File: src/rtl/spi_pkg.sv
// Shared SPI definitions: mode encodings, divisor width and the divisor helper
// used by both the baud generator and the APB register readback path.
package spi_pkg;

  localparam int DIV_W = 12;

  localparam logic [1:0] SPI_RUN  = 2'b00;
  localparam logic [1:0] SPI_WAIT = 2'b01;
  localparam logic [1:0] SPI_STOP = 2'b10;

  // Effective divisor in PCLK cycles per sclk period: (sppr+1) << (spr+1).
  // The shift amount is widened to 4 bits so spr=7 shifts by 8, not by 0.
  function automatic logic [DIV_W-1:0] spi_divisor(input logic [2:0] sppr,
                                                   input logic [2:0] spr);
    logic [DIV_W-1:0] base;
    logic [3:0]       sh;
    base = DIV_W'(sppr) + DIV_W'(1);
    sh   = {1'b0, spr} + 4'd1;
    return base << sh;
  endfunction

endpackage

File: src/rtl/spi_baud_rate_gen.sv
// SPI master baud generator: divides PCLK down to sclk and emits the
// single-cycle receive (flag_*) and transmit (flags_*) strobes that drive
// the shift core. sclk idles at cpol whenever no transfer is active.
module spi_baud_rate_gen
  import spi_pkg::*;
#(
  parameter int DIV_W = spi_pkg::DIV_W
) (
  input  logic             PCLK,
  input  logic             PRESETn,
  input  logic [1:0]       spi_mode,
  input  logic             spiswai,
  input  logic [2:0]       sppr,
  input  logic [2:0]       spr,
  input  logic             cpol,
  input  logic             cpha,
  input  logic             ss,
  output logic             sclk,
  output logic [DIV_W-1:0] baud_rate_divisor,
  output logic             flag_low,
  output logic             flag_high,
  output logic             flags_low,
  output logic             flags_high
);

  logic             en;
  logic             active;
  logic [DIV_W-1:0] count;
  logic [DIV_W-1:0] half;
  logic [DIV_W-1:0] half_m1;
  logic [DIV_W-1:0] half_m2;
  logic             rx_hit;
  logic             tx_hit;

  // cpha only selects which strobe pair the consumer uses; timing ignores it
  logic cpha_unused;
  assign cpha_unused = cpha;

  // Transfer enable: slave selected and clock allowed by the current mode
  always_comb begin
    en = !ss && ((spi_mode == SPI_RUN) || ((spi_mode == SPI_WAIT) && !spiswai));
  end

  assign half    = baud_rate_divisor >> 1;
  assign half_m1 = half - DIV_W'(1);
  assign half_m2 = half - DIV_W'(2);

  // Edge and pre-edge decode; with half==1 every cycle is both, so the
  // transmit strobe falls on count 0 alongside the receive strobe.
  always_comb begin
    rx_hit = (count == half_m1);
    tx_hit = (half == DIV_W'(1)) ? (count == '0) : (count == half_m2);
  end

  // Divisor tracks sppr/spr while idle and is frozen for the whole transfer
  always_ff @(posedge PCLK or negedge PRESETn) begin
    if (!PRESETn) begin
      baud_rate_divisor <= '0;
    end else if (!active) begin
      baud_rate_divisor <= DIV_W'(spi_divisor(sppr, spr));
    end
  end

  // Active flag, half-period counter and sclk toggle register
  always_ff @(posedge PCLK or negedge PRESETn) begin
    if (!PRESETn) begin
      active <= 1'b0;
      count  <= '0;
      sclk   <= 1'b0;
    end else begin
      active <= en;
      if (!active) begin
        count <= '0;
        sclk  <= cpol;
      end else if (rx_hit) begin
        count <= '0;
        sclk  <= ~sclk;
      end else begin
        count <= count + DIV_W'(1);
      end
    end
  end

  // Strobes decoded from registered state only, so they are glitch-free
  // relative to the inputs and forced low outside a transfer.
  always_comb begin
    flag_high  = active &  sclk & rx_hit;
    flag_low   = active & !sclk & rx_hit;
    flags_high = active &  sclk & tx_hit;
    flags_low  = active & !sclk & tx_hit;
  end

endmodule

File: config.mk
export PLATFORM = ihp-sg13g2
export DESIGN_NAME = spi_baud_rate_gen
export DESIGN_NICKNAME = d
export VERILOG_FILES = /design/src/rtl/spi_pkg.sv /design/src/rtl/spi_baud_rate_gen.sv
export SDC_FILE = /design/constraint.sdc
export NUM_CORES = 1
export LEC_CHECK = 0
export BUFFER_PORTS_ARGS = -buffer_cell sg13g2_buf_4
export CORE_AREA = 25 25 120 123
export DETAILED_ROUTE_END_ITERATION = 12
export DIE_AREA = 0 0 145 148
export GPL_TIMING_DRIVEN = 0
export SYNTH_ARGS = -nofsm -noshare
export SYNTH_HDL_FRONTEND = slang
export SYNTH_SLANG_ARGS = --single-unit
File: constraint.sdc
create_clock -name PCLK -period 3.7 [get_ports PCLK]
set_input_delay 0.74 -clock PCLK [delete_from_list [all_inputs] [get_ports PCLK]]
set_output_delay 0.74 -clock PCLK [all_outputs]
set_load 0.02 [all_outputs]
==> reports/results.md, run 1 <==
| Step | Parameter | This run |
|:---|:---|:---|
| floorplanning | Initial Util | 40.91% |
| timing | Slew Limit Fails | 0 |
| cts | Number of H-tree levels | 2 |
| worst setup path | Worst endpoint data arrival time | 1920 ps |
| global route | Antenna violations before repair | 0 |
| routing | Drt initial violations | 124 |
| worst setup path | Crit-path cells | buf_4 > buf_1 > nor3_2 > buf_2 > buf_1 > xnor2_1 > o21ai_1 > a22oi_1 > nor4_1 > a21oi_1 > nor2_1 > buf_4 |
| cts | PostCTS Resize Cnt | 0 |
| global route | Global-route wire length before repair | 12520 µm |
| finish | Nets | 329 |
| pwr | Worst vdd ir | 1.883 mV |
| logic synthesis | Post-synth top area share | 33.50% |
| cts | Post-CTS setup-driven buffer insertion count | 0 |
| timing | Pins over their fanout limit | 0 |
| logic synthesis | Post-synth top flop | dfrbpq_1 |
| floorplanning | Total number of placement rows | 25 |
| pwr | Cell leakage power | 314.4 nW |
| routing | Remaining design rule violation count | 0 |
| floorplanning | Die Wd | 145 µm |
| global route | Vias in the first global route | 2085 |
| logic synthesis | Net Count, Synth | 278 |
| finish | Diodes inserted | 0 |
| run | Reported max-cap violation count | 0 |
| floorplanning | Area of the core | 8936 µm² |
| logic synthesis | Number of distinct library cells after synthesis | 30 |
| logic synthesis | Synth area leaders | dfrbpq_1 33%, nor2_1 6.7%, xor2_1 6.7% |
| routing | Uppermost layer routed | Metal4 |
| finish | Design area | 4238 µm² |
| worst setup path | Crit end category | output pin |
| cts | Max Root-Sink Buffers | 2 |
| logic synthesis | Ranking of synthesized cells by instance count | 34 x nor2_1, 26 x nand2_1, 25 x dfrbpq_1 |
| logic synthesis | Library cell occupying the most area in the post-synthesis netlist | dfrbpq_1 |
| timing | Slew at the pin with the worst max-slew slack | 329.6 ps |
| global route | Total Routing Usage GR | 4.949% |
| finish | Layout cell share with drive strength beyond 1 | 12.66% |
| routing | Wire length reported by the detailed router | 7580 µm |
| global route | Global route overflow | 0 |
| routing | Wire length on Metal4 | 197 µm |
| worst setup path | CP max FO | 8 |
| logic synthesis | Mux contribution to synthesized area | 3.970% |
| finish | Synth-to-Final Area Change | 15.93% |
| worst setup path | Startpoint Class | flop |
| finish | Final standard cell utilization of the core | 47.43% |
| worst setup path | Top delay family on crit path | buffers and inverters |
| logic synthesis | Simple-gate portion of the synthesized area | 31.27% |
| cts | Clock Latency Late Sink | 200 ps |
| cts | Hold buffers post-CTS | 0 |
| routing | Metal3 routed WL | 3808 µm |
| cts | CTS tree | built |
| global route | Maximum number of pins on one net before global-route repair | 9 |
| worst setup path | CP max-delay cell | nor3_2 |
| timing | Final critical-path share of the clock period | 71.80% |
| timing | Number of endpoints failing setup at the final stage | 0 |
| place | Quantity of I/O buffers inserted on ports | 24 |
| floorplanning | Area of the die | 21460 µm² |
| timing | Highest Clock Rate | 376.4 MHz |
| cts | Root Buffer | buf_4 |
| routing | Number of iterations in the first detailed-routing pass | 4 |
| place | HPWL after detailed placement | 6055 µm |
| place | Cell area after placement | 4150 µm² |
| timing | Min Tclk post-route | 2657 ps |
| pwr | Total Power Consumption | 0.6422 mW |
| worst setup path | Type of the worst setup path | reg2out |
| timing | Final-layout setup total negative slack | 0 ps |
| logic synthesis | Share of the synthesized netlist area taken by xor and xnor gates | 12.31% |
| worst setup path | Delay of the slowest cell on the worst path | 210 ps |
| logic synthesis | Mean cell area of the mapped netlist | 13.85 µm² |
| routing | Total via count in the routed design | 1976 |
| floorplanning | Y dimension of the die | 148 µm |
| routing | Post-DR vias/cell | 6.253 |
| logic synthesis | Dominant cell by count in the synthesized netlist | nor2_1 |
| logic synthesis | Yosys warns | 1 |
| logic synthesis | Post-synthesis sequential area ratio | 33.50% |
| floorplanning | Tap cells | 0 |
| min path | Worst min-delay path class | reg2reg |
| logic synthesis | Count of mapped cells out of synthesis | 264 |
| timing | Final Hold Violating Endpoints | 0 |
| cts | Clock-pin transition on the worst setup and hold timing paths | 50 ps |
| timing | Clock tree skew after final layout | 4.052 ps |
| timing | Worst slack on hold paths | 361.9 ps |
| cts | Total CTS buffers | 5 |
| logic synthesis | Compound-Gate Fraction of Synth Area | 11.86% |
| place | GPL Wtd Cong | 0.5070 |
| routing | Wire length the detailed router placed on Metal2 | 3574 µm |
| floorplanning | Top-Level Pins | 31 |
| worst setup path | Required time reported for the critical path endpoint | 2960 ps |
| timing | Worst slew margin | 86.85% |
| cts | TritonCTS sink count | 25 |
| timing | RSZ-0062 raised after global routing | no |
| routing | DRT antenna net count | 0 |
| pwr | Power density over cell area | 151.5 nW/µm² |
| logic synthesis | Total of flip-flops plus latches after synthesis | 25 |
| routing | Routed wirelength normalized by instance count | 23.99 µm |
| finish | Filler cell count in the final layout | 541 |
| logic synthesis | Netlist Area Pre-Place | 3656 µm² |
| worst setup path | Bufs and invs on worst path | 5 |
| logic synthesis | Combinational family with the most area after synthesis | simple AND/OR/NAND/NOR gates |
| outcome | Run status | finished clean |
==> cells in the final DEF, fill, tap and decap left out, drive strengths merged, types with 7 or more instances in the layout <==
cell type  synthesis  layout
buf               19      68
nor2              34      34
nand2             27      27
dfrbpq            25      25
xor2              17      17
nand3             16      16
o21ai             15      15
a21oi             14      14
xnor2             14      14
inv               10      13
nor4              11      11
nor2b              9       9
mux2               8       8
nor3               8       8
nand4              7       7
==> state kept, by name, indices dropped and copies added, names as in the netlist <==
register / cells
sclk: 1
active: 1
count: 12
baud_rate_divisor: 11
==> metrics by stage <==
| stage | cells | setup WS (ps) |
|---|---|---|
| after global routing | 316 | 882.0 |
| after CTS | 316 | 1046 |
| after floorplan | 264 | 1673 |
| after global placement | 288 | 1470 |
| after detailed placement | 308 | 1275 |
| final | 316 | 1043 |
==> final timing paths <==
path,from,end,slack (ps),depth (start not counted)
min,count[0],count[0],360,1
max,baud_rate_divisor[2],flags_low,1040,12
min in group asynchronous,PRESETn,count[9],1010,3
max in group asynchronous,PRESETn,baud_rate_divisor[1],2520,3
min reg2reg,count[0],count[0],360,1
max reg2reg,baud_rate_divisor[2],count[5],1710,13
==> routing by layer <==
layer / global-route usage, % / up-vias
Metal2: 11.38 / 910
Metal5: 0 / -
Metal3: 8.712 / 39
Metal1: - / 1027
Metal4: 0 / 0
==> final cells by class <==
cell class	count	area, µm²	share of cell area (%)
plain buffers	19	197.8	4.666
repair buffers	44	493.5	11.64
inverters	10	54.43	1.284
tie cells	1	7.258	0.1712
flip-flops and latches	25	1225	28.90
clock buffers	5	72.58	1.712
clock inverters	3	16.33	0.3853
multi-input cells	209	2172	51.24
==> logic make-up (layout without fill, tap and decap cells) <==
| kind of cell | Yosys count | in the layout |
|---|---|---|
| AOI/OAI and AO/OA | 42 | 42 |
| xor gates and xnor gates | 31 | 31 |
| DFF | 25 | 25 |
| and+or+nand+nor | 128 | 128 |
| buffers and inverters | 29 | 81 |
| other | 1 | 1 |
| muxes | 8 | 8 |
==> report_power, final <==
group          switching (mW)  internal, mW
combinational          0.0744        0.0655
sequential             0.0113         0.377
clock                  0.0609        0.0525
No activity file was read; power rests on OpenSTA's default activity.
==> run 2, diff against run 1 <==
Clock period 3.7 ns to 2.26 ns, I/O delays scaled along.
==> reports/results.md, run 2 (synthesis results as in run 1) <==
| Step | Parameter | This run |
|:---|:---|:---|
| cts | Total CTS buffers | 5 |
| global route | Maximum number of pins on one net before global-route repair | 9 |
| place | Number of cells after detailed placement | 308 |
| place | Cell area after placement | 4150 µm² |
| global route | Global route overflow | 0 |
| timing | Slew Limit Fails | 0 |
| worst setup path | Crit end category | output pin |
| timing | Clock tree skew after final layout | 3.208 ps |
| routing | Remaining design rule violation count | 0 |
| finish | Design area | 4322 µm² |
| cts | Number of H-tree levels | 2 |
| pwr | Total Power Consumption | 1.065 mW |
| routing | Routed wirelength normalized by instance count | 24.17 µm |
| pwr | Power density over cell area | 246.3 nW/µm² |
| global route | Vias in the first global route | 2088 |
| min path | Hold path startpoint | count[0] |
| worst setup path | CP max FO | 8 |
| timing | Worst slack on hold paths | 363.3 ps |
| pwr | Cell leakage power | 310.4 nW |
| worst setup path | R2r setup slk | 410 ps |
| routing | Total via count in the routed design | 2015 |
| worst setup path | Reg-to-reg critical path startpoint | baud_rate_divisor[7] |
| run | Reported max-cap violation count | 0 |
| min path | Worst min-delay path class | reg2reg |
| floorplanning | Area of the core | 8936 µm² |
| finish | Diodes inserted | 0 |
| timing | Final critical-path share of the clock period | 94.58% |
| routing | Post-DR vias/cell | 6.277 |
| finish | Nets | 334 |
| finish | Largest registers ranked by flip-flop count | count (12), baud_rate_divisor (11) |
| global route | Antenna violations before repair | 0 |
| timing | Pins over their fanout limit | 0 |
| finish | Synth-to-Final Area Change | 18.21% |
| cts | Max Root-Sink Buffers | 2 |
| cts | CTS tree | built |
| timing | Highest Clock Rate | 467.8 MHz |
| cts | Root Buffer | buf_4 |
| finish | Largest register FFs | 12 |
| routing | Drt initial violations | 121 |
| cts | TritonCTS sink count | 25 |
| finish | Post-route non-filler standard cell count | 321 |
| routing | Wire length the detailed router placed on Metal2 | 3719 µm |
| timing | Min Tclk post-route | 2138 ps |
| timing | Final Hold Violating Endpoints | 0 |
| worst setup path | Startpoint Class | flop |
| worst setup path | Number of cell instances on the worst register-to-register path | 12 |
| floorplanning | Total number of placement rows | 25 |
| timing | Number of endpoints failing setup at the final stage | 0 |
| timing | Least setup slack across all paths after layout | 122.5 ps |
| place | Quantity of I/O buffers inserted on ports | 24 |
| finish | Commonest cells after routing, fill and taps aside | 34 x buf_1, 34 x nor2_1, 32 x buf_4 |
| cts | Clock Latency Late Sink | 190 ps |
| min path | Worst Hold Path EP | count[0] |
| finish | Layout cell share with drive strength beyond 1 | 14.95% |
| cts | Clock-pin transition on the worst setup and hold timing paths | 50 ps |
| worst setup path | Required time reported for the critical path endpoint | 1810 ps |
| floorplanning | Tap cells | 0 |
| global route | Global-route wire length before repair | 12640 µm |
| worst setup path | Worst endpoint data arrival time | 1690 ps |
| routing | Uppermost layer routed | Metal4 |
| worst setup path | Type of the worst setup path | reg2out |
| routing | DRT antenna net count | 0 |
| floorplanning | Top-Level Pins | 31 |
| min path | Count of cells along the worst hold path | 1 |
| place | GPL Wtd Cong | 0.5070 |
| routing | Metal3 routed WL | 3857 µm |
| floorplanning | Y dimension of the die | 148 µm |
| routing | Wire length on Metal4 | 181 µm |
| outcome | Run status | finished clean |
| floorplanning | Area of the die | 21460 µm² |
| place | Pre-CTS setup slack | 123.5 ps |
| pwr | Worst vdd ir | 3.104 mV |
| floorplanning | Die Wd | 145 µm |
| worst setup path | Capture instance of the worst register-to-register path | count[5] |
| timing | Slew at the pin with the worst max-slew slack | 263.6 ps |
| routing | Number of iterations in the first detailed-routing pass | 4 |
| global route | Total Routing Usage GR | 5.000% |
| finish | Final standard cell utilization of the core | 48.37% |
| floorplanning | Initial Util | 40.91% |
| timing | Final-layout setup total negative slack | 0 ps |
| routing | Wire length reported by the detailed router | 7758 µm |
| place | HPWL after detailed placement | 6055 µm |
| finish | Top reg by flops | count |
| timing | Worst slew margin | 89.49% |
-- run 2: cell types whose count changed in the layout (fill, tap and decap cells not counted) --
| cell | previous run | this run |
|---|---|---|
| buf_1 | 33 | 34 |
| dfrbpq_2 | 0 | 1 |
| nor4_1 | 8 | 6 |
| dfrbpq_1 | 25 | 24 |
| nor4_2 | 3 | 5 |
| buf_4 | 30 | 32 |
| a21oi_2 | 0 | 1 |
| a21oi_1 | 14 | 13 |
| buf_2 | 2 | 4 |
-- run 2: critical path, cell delays in order (launching register included) --
cell	delay [ps]
dfrbpq_2	190
buf_4	70
buf_4	100
nor3_2	140
buf_2	120
buf_4	120
nand3_1	120
mux2_1	170
nor4_2	160
a21oi_2	110
nor2_1	80
buf_4	120
-- run 2: worst max-delay path by stage --
stage | start | endpoint | slack, ps
after global placement | baud_rate_divisor[2] | flags_low | 320
after floorplan | baud_rate_divisor[7] | flag_high | 520
after CTS | baud_rate_divisor[2] | flags_low | 40
after global routing | baud_rate_divisor[2] | flags_high | -6
after detailed placement | baud_rate_divisor[2] | flags_low | 120
final | baud_rate_divisor[2] | flags_low | 120
-- run 2: cell type report --
class	instances	area [µm²]
buffer	19	197.8
clock buffer	5	72.58
timing repair buffer	49	547.9
inverter	10	54.43
multi-input combinational	209	2199
sequential	25	1227
tie	1	7.258
clock inverter	3	16.33
fill	533	4614
-- run 2: routing by layer --
metal / up-vias / global-route usage [%]
Metal4: 0 / 0
Metal5: - / 0
Metal1: 1039 / -
Metal2: 937 / 11.61
Metal3: 39 / 8.712
-- run 2: power breakdown --
part	internal, mW	total [mW]	switching (mW)
clock	0.0859	0.186	0.0997
combinational	0.115	0.242	0.126
sequential	0.618	0.637	0.0191
total	0.819	1.06	0.245
-- run 2: timing repair --
| action | 4_1_cts | 5_1_grt |
|---|---|---|
| setup buffers | 3 | 2 |
| hold buffers | 0 | 0 |
| endpoints found under the setup margin | 4 | 4 |
| pin swaps | 2 | 8 |
| resized for setup | 1 | 9 |
==> run 3, diff against run 2 <==
Settings changed: CTS_CLUSTER_DIAMETER from default to 40, SETUP_SLACK_MARGIN from default to 0.15.
==> reports/results.md, run 3 (synthesis results as in run 1) <==
| Step | Parameter | This run |
|:---|:---|:---|
| cts | Clock Latency Late Sink | 190 ps |
| cts | Root Buffer | buf_4 |
| worst setup path | Crit end category | output pin |
| pwr | Worst vdd ir | 2.684 mV |
| timing | Final Hold Violating Endpoints | 0 |
| global route | Total Routing Usage GR | 5.041% |
| worst setup path | Startpoint Class | flop |
| place | HPWL after detailed placement | 6055 µm |
| cts | Max Root-Sink Buffers | 2 |
| finish | Largest register FFs | 12 |
| place | GPL Wtd Cong | 0.5070 |
| cts | Clock-pin transition on the worst setup and hold timing paths | 50 ps |
| global route | Grt Metal2 use | 11.78% |
| worst setup path | Required time reported for the critical path endpoint | 1810 ps |
| routing | Number of iterations in the first detailed-routing pass | 4 |
| floorplanning | Die Wd | 145 µm |
| timing | Highest Clock Rate | 472.5 MHz |
| worst setup path | CP max FO | 3 |
| timing | Pins over their fanout limit | 0 |
| global route | Global-route wire length before repair | 12740 µm |
| place | Quantity of I/O buffers inserted on ports | 24 |
| global route | Busiest grt layer | Metal2 |
| pwr | Cell leakage power | 303.4 nW |
| finish | Top reg by flops | count |
| global route | Fraction of Metal4 tracks used by global routing | 0% |
| floorplanning | Top-Level Pins | 31 |
| timing | Number of endpoints failing setup at the final stage | 0 |
| floorplanning | Tap cells | 0 |
| timing | Slew Limit Fails | 0 |
| min path | Worst min-delay path class | reg2reg |
| cts | TritonCTS sink count | 25 |
| timing | Clock tree skew after final layout | 2.723 ps |
| pwr | Power density over cell area | 242.7 nW/µm² |
| global route | Global route overflow | 0 |
| cts | Total CTS buffers | 5 |
| floorplanning | Initial Util | 40.91% |
| floorplanning | Area of the core | 8936 µm² |
| global route | Maximum number of pins on one net before global-route repair | 9 |
| cts | Number of H-tree levels | 2 |
| finish | Largest registers ranked by flip-flop count | count (12), baud_rate_divisor (11) |
| timing | Worst slew margin | 89.63% |
| worst setup path | Worst endpoint data arrival time | 1660 ps |
| finish | Commonest cells after routing, fill and taps aside | 40 x buf_1, 32 x nor2_1, 30 x buf_4 |
| floorplanning | Total number of placement rows | 25 |
| finish | Layout cell share with drive strength beyond 1 | 16.41% |
| routing | Drt initial violations | 129 |
| routing | Total via count in the routed design | 2053 |
| timing | Final critical-path share of the clock period | 93.65% |
| timing | Min Tclk post-route | 2116 ps |
| timing | RSZ-0062 raised after global routing | yes |
| global route | Metal3 routing resource usage after global routing | 8.729% |
| cts | CTS tree | built |
| outcome | Run status | finished clean |
| routing | Routed wirelength normalized by instance count | 24.39 µm |
| floorplanning | Area of the die | 21460 µm² |
| timing | Final-layout setup total negative slack | 0 ps |
| finish | Nets | 342 |
| run | Reported max-cap violation count | 0 |
| routing | DRT antenna net count | 0 |
| finish | Diodes inserted | 0 |
| timing | Slew at the pin with the worst max-slew slack | 260.0 ps |
| routing | Wire length reported by the detailed router | 8025 µm |
| finish | Synth-to-Final Area Change | 22.13% |
| finish | Leading cell type in the layout, fill and taps excluded | buf_1 |
| worst setup path | Type of the worst setup path | reg2out |
| global route | Antenna violations before repair | 0 |
| routing | Post-DR vias/cell | 6.240 |
| global route | Vias in the first global route | 2096 |
| timing | Worst slack on hold paths | 365.4 ps |
| floorplanning | Y dimension of the die | 148 µm |
| routing | Remaining design rule violation count | 0 |
-- run 3: worst paths after layout --
check | slack, ps | end | startpoint | cells past startpoint
worst max-delay path | 140 | flags_high | baud_rate_divisor[2] | 12
worst max register to register | 480 | count[5] | baud_rate_divisor[2] | 13
worst min register to register | 370 | count[0] | count[0] | 1
worst min-delay path | 370 | count[0] | count[0] | 1
max in group asynchronous | 1380 | baud_rate_divisor[1] | PRESETn | 3
min in group asynchronous | 720 | count[9] | PRESETn | 3
-- run 3: final cells by class --
type                       count  area (µm²)
buffer                        19       206.8
clock buffer                   5       72.58
clock inverter                 3       16.33
multi-input combinational    209        2210
inverter                      10       54.43
timing repair buffer          57       669.5
fill                         533        4471
sequential                    25        1228
tie                            1       7.258
-- run 3: per-layer routing --
metal	wire length (µm)	vias to the layer above
Metal5	18	-
Metal4	385	4
Metal3	3859	66
Metal2	3762	927
Metal1	-	1056
-- run 3: metrics by stage --
step / power (mW) / cells / util, % / cell area (µm²) / worst slack, ps
after floorplan: 0.7951 / 264 / - / 3656 / 521.5
after global placement: 0.8594 / 288 / 44.81 / 4004 / 318.2
after detailed placement: 0.8711 / 308 / 46.44 / 4150 / 123.5
after CTS: 1.063 / 320 / 48.08 / 4297 / 145.2
after global routing: 1.129 / 329 / 49.97 / 4465 / 17.14
final: 1.084 / 329 / 49.97 / 4465 / 143.5
-- run 3: what timing repair did --
action                                  CTS  global route
resized for setup                         7            16
hold buffers                              0             0
endpoints found under the setup margin    4             4
setup buffers                             4             9
pin swaps                                 3            11
-- run 3: critical path, stage by stage, from the launching register on --
cell,delay [ps]
dfrbpq_2,200
buf_8,80
buf_16,70
nor3_2,120
buf_2,130
buf_1,80
nand3_1,110
nor2b_1,80
a22oi_1,110
nor4_2,180
a21oi_2,130
nor2_2,90
buf_8,90
-- run 3: report_power, final --
| group | total [mW] | switching, mW | internal [mW] |
|---|---|---|---|
| Sequential | 0.638 | 0.0195 | 0.618 |
| Combinational | 0.260 | 0.132 | 0.127 |
| Clock | 0.186 | 0.100 | 0.0859 |
| Total | 1.08 | 0.252 | 0.832 |
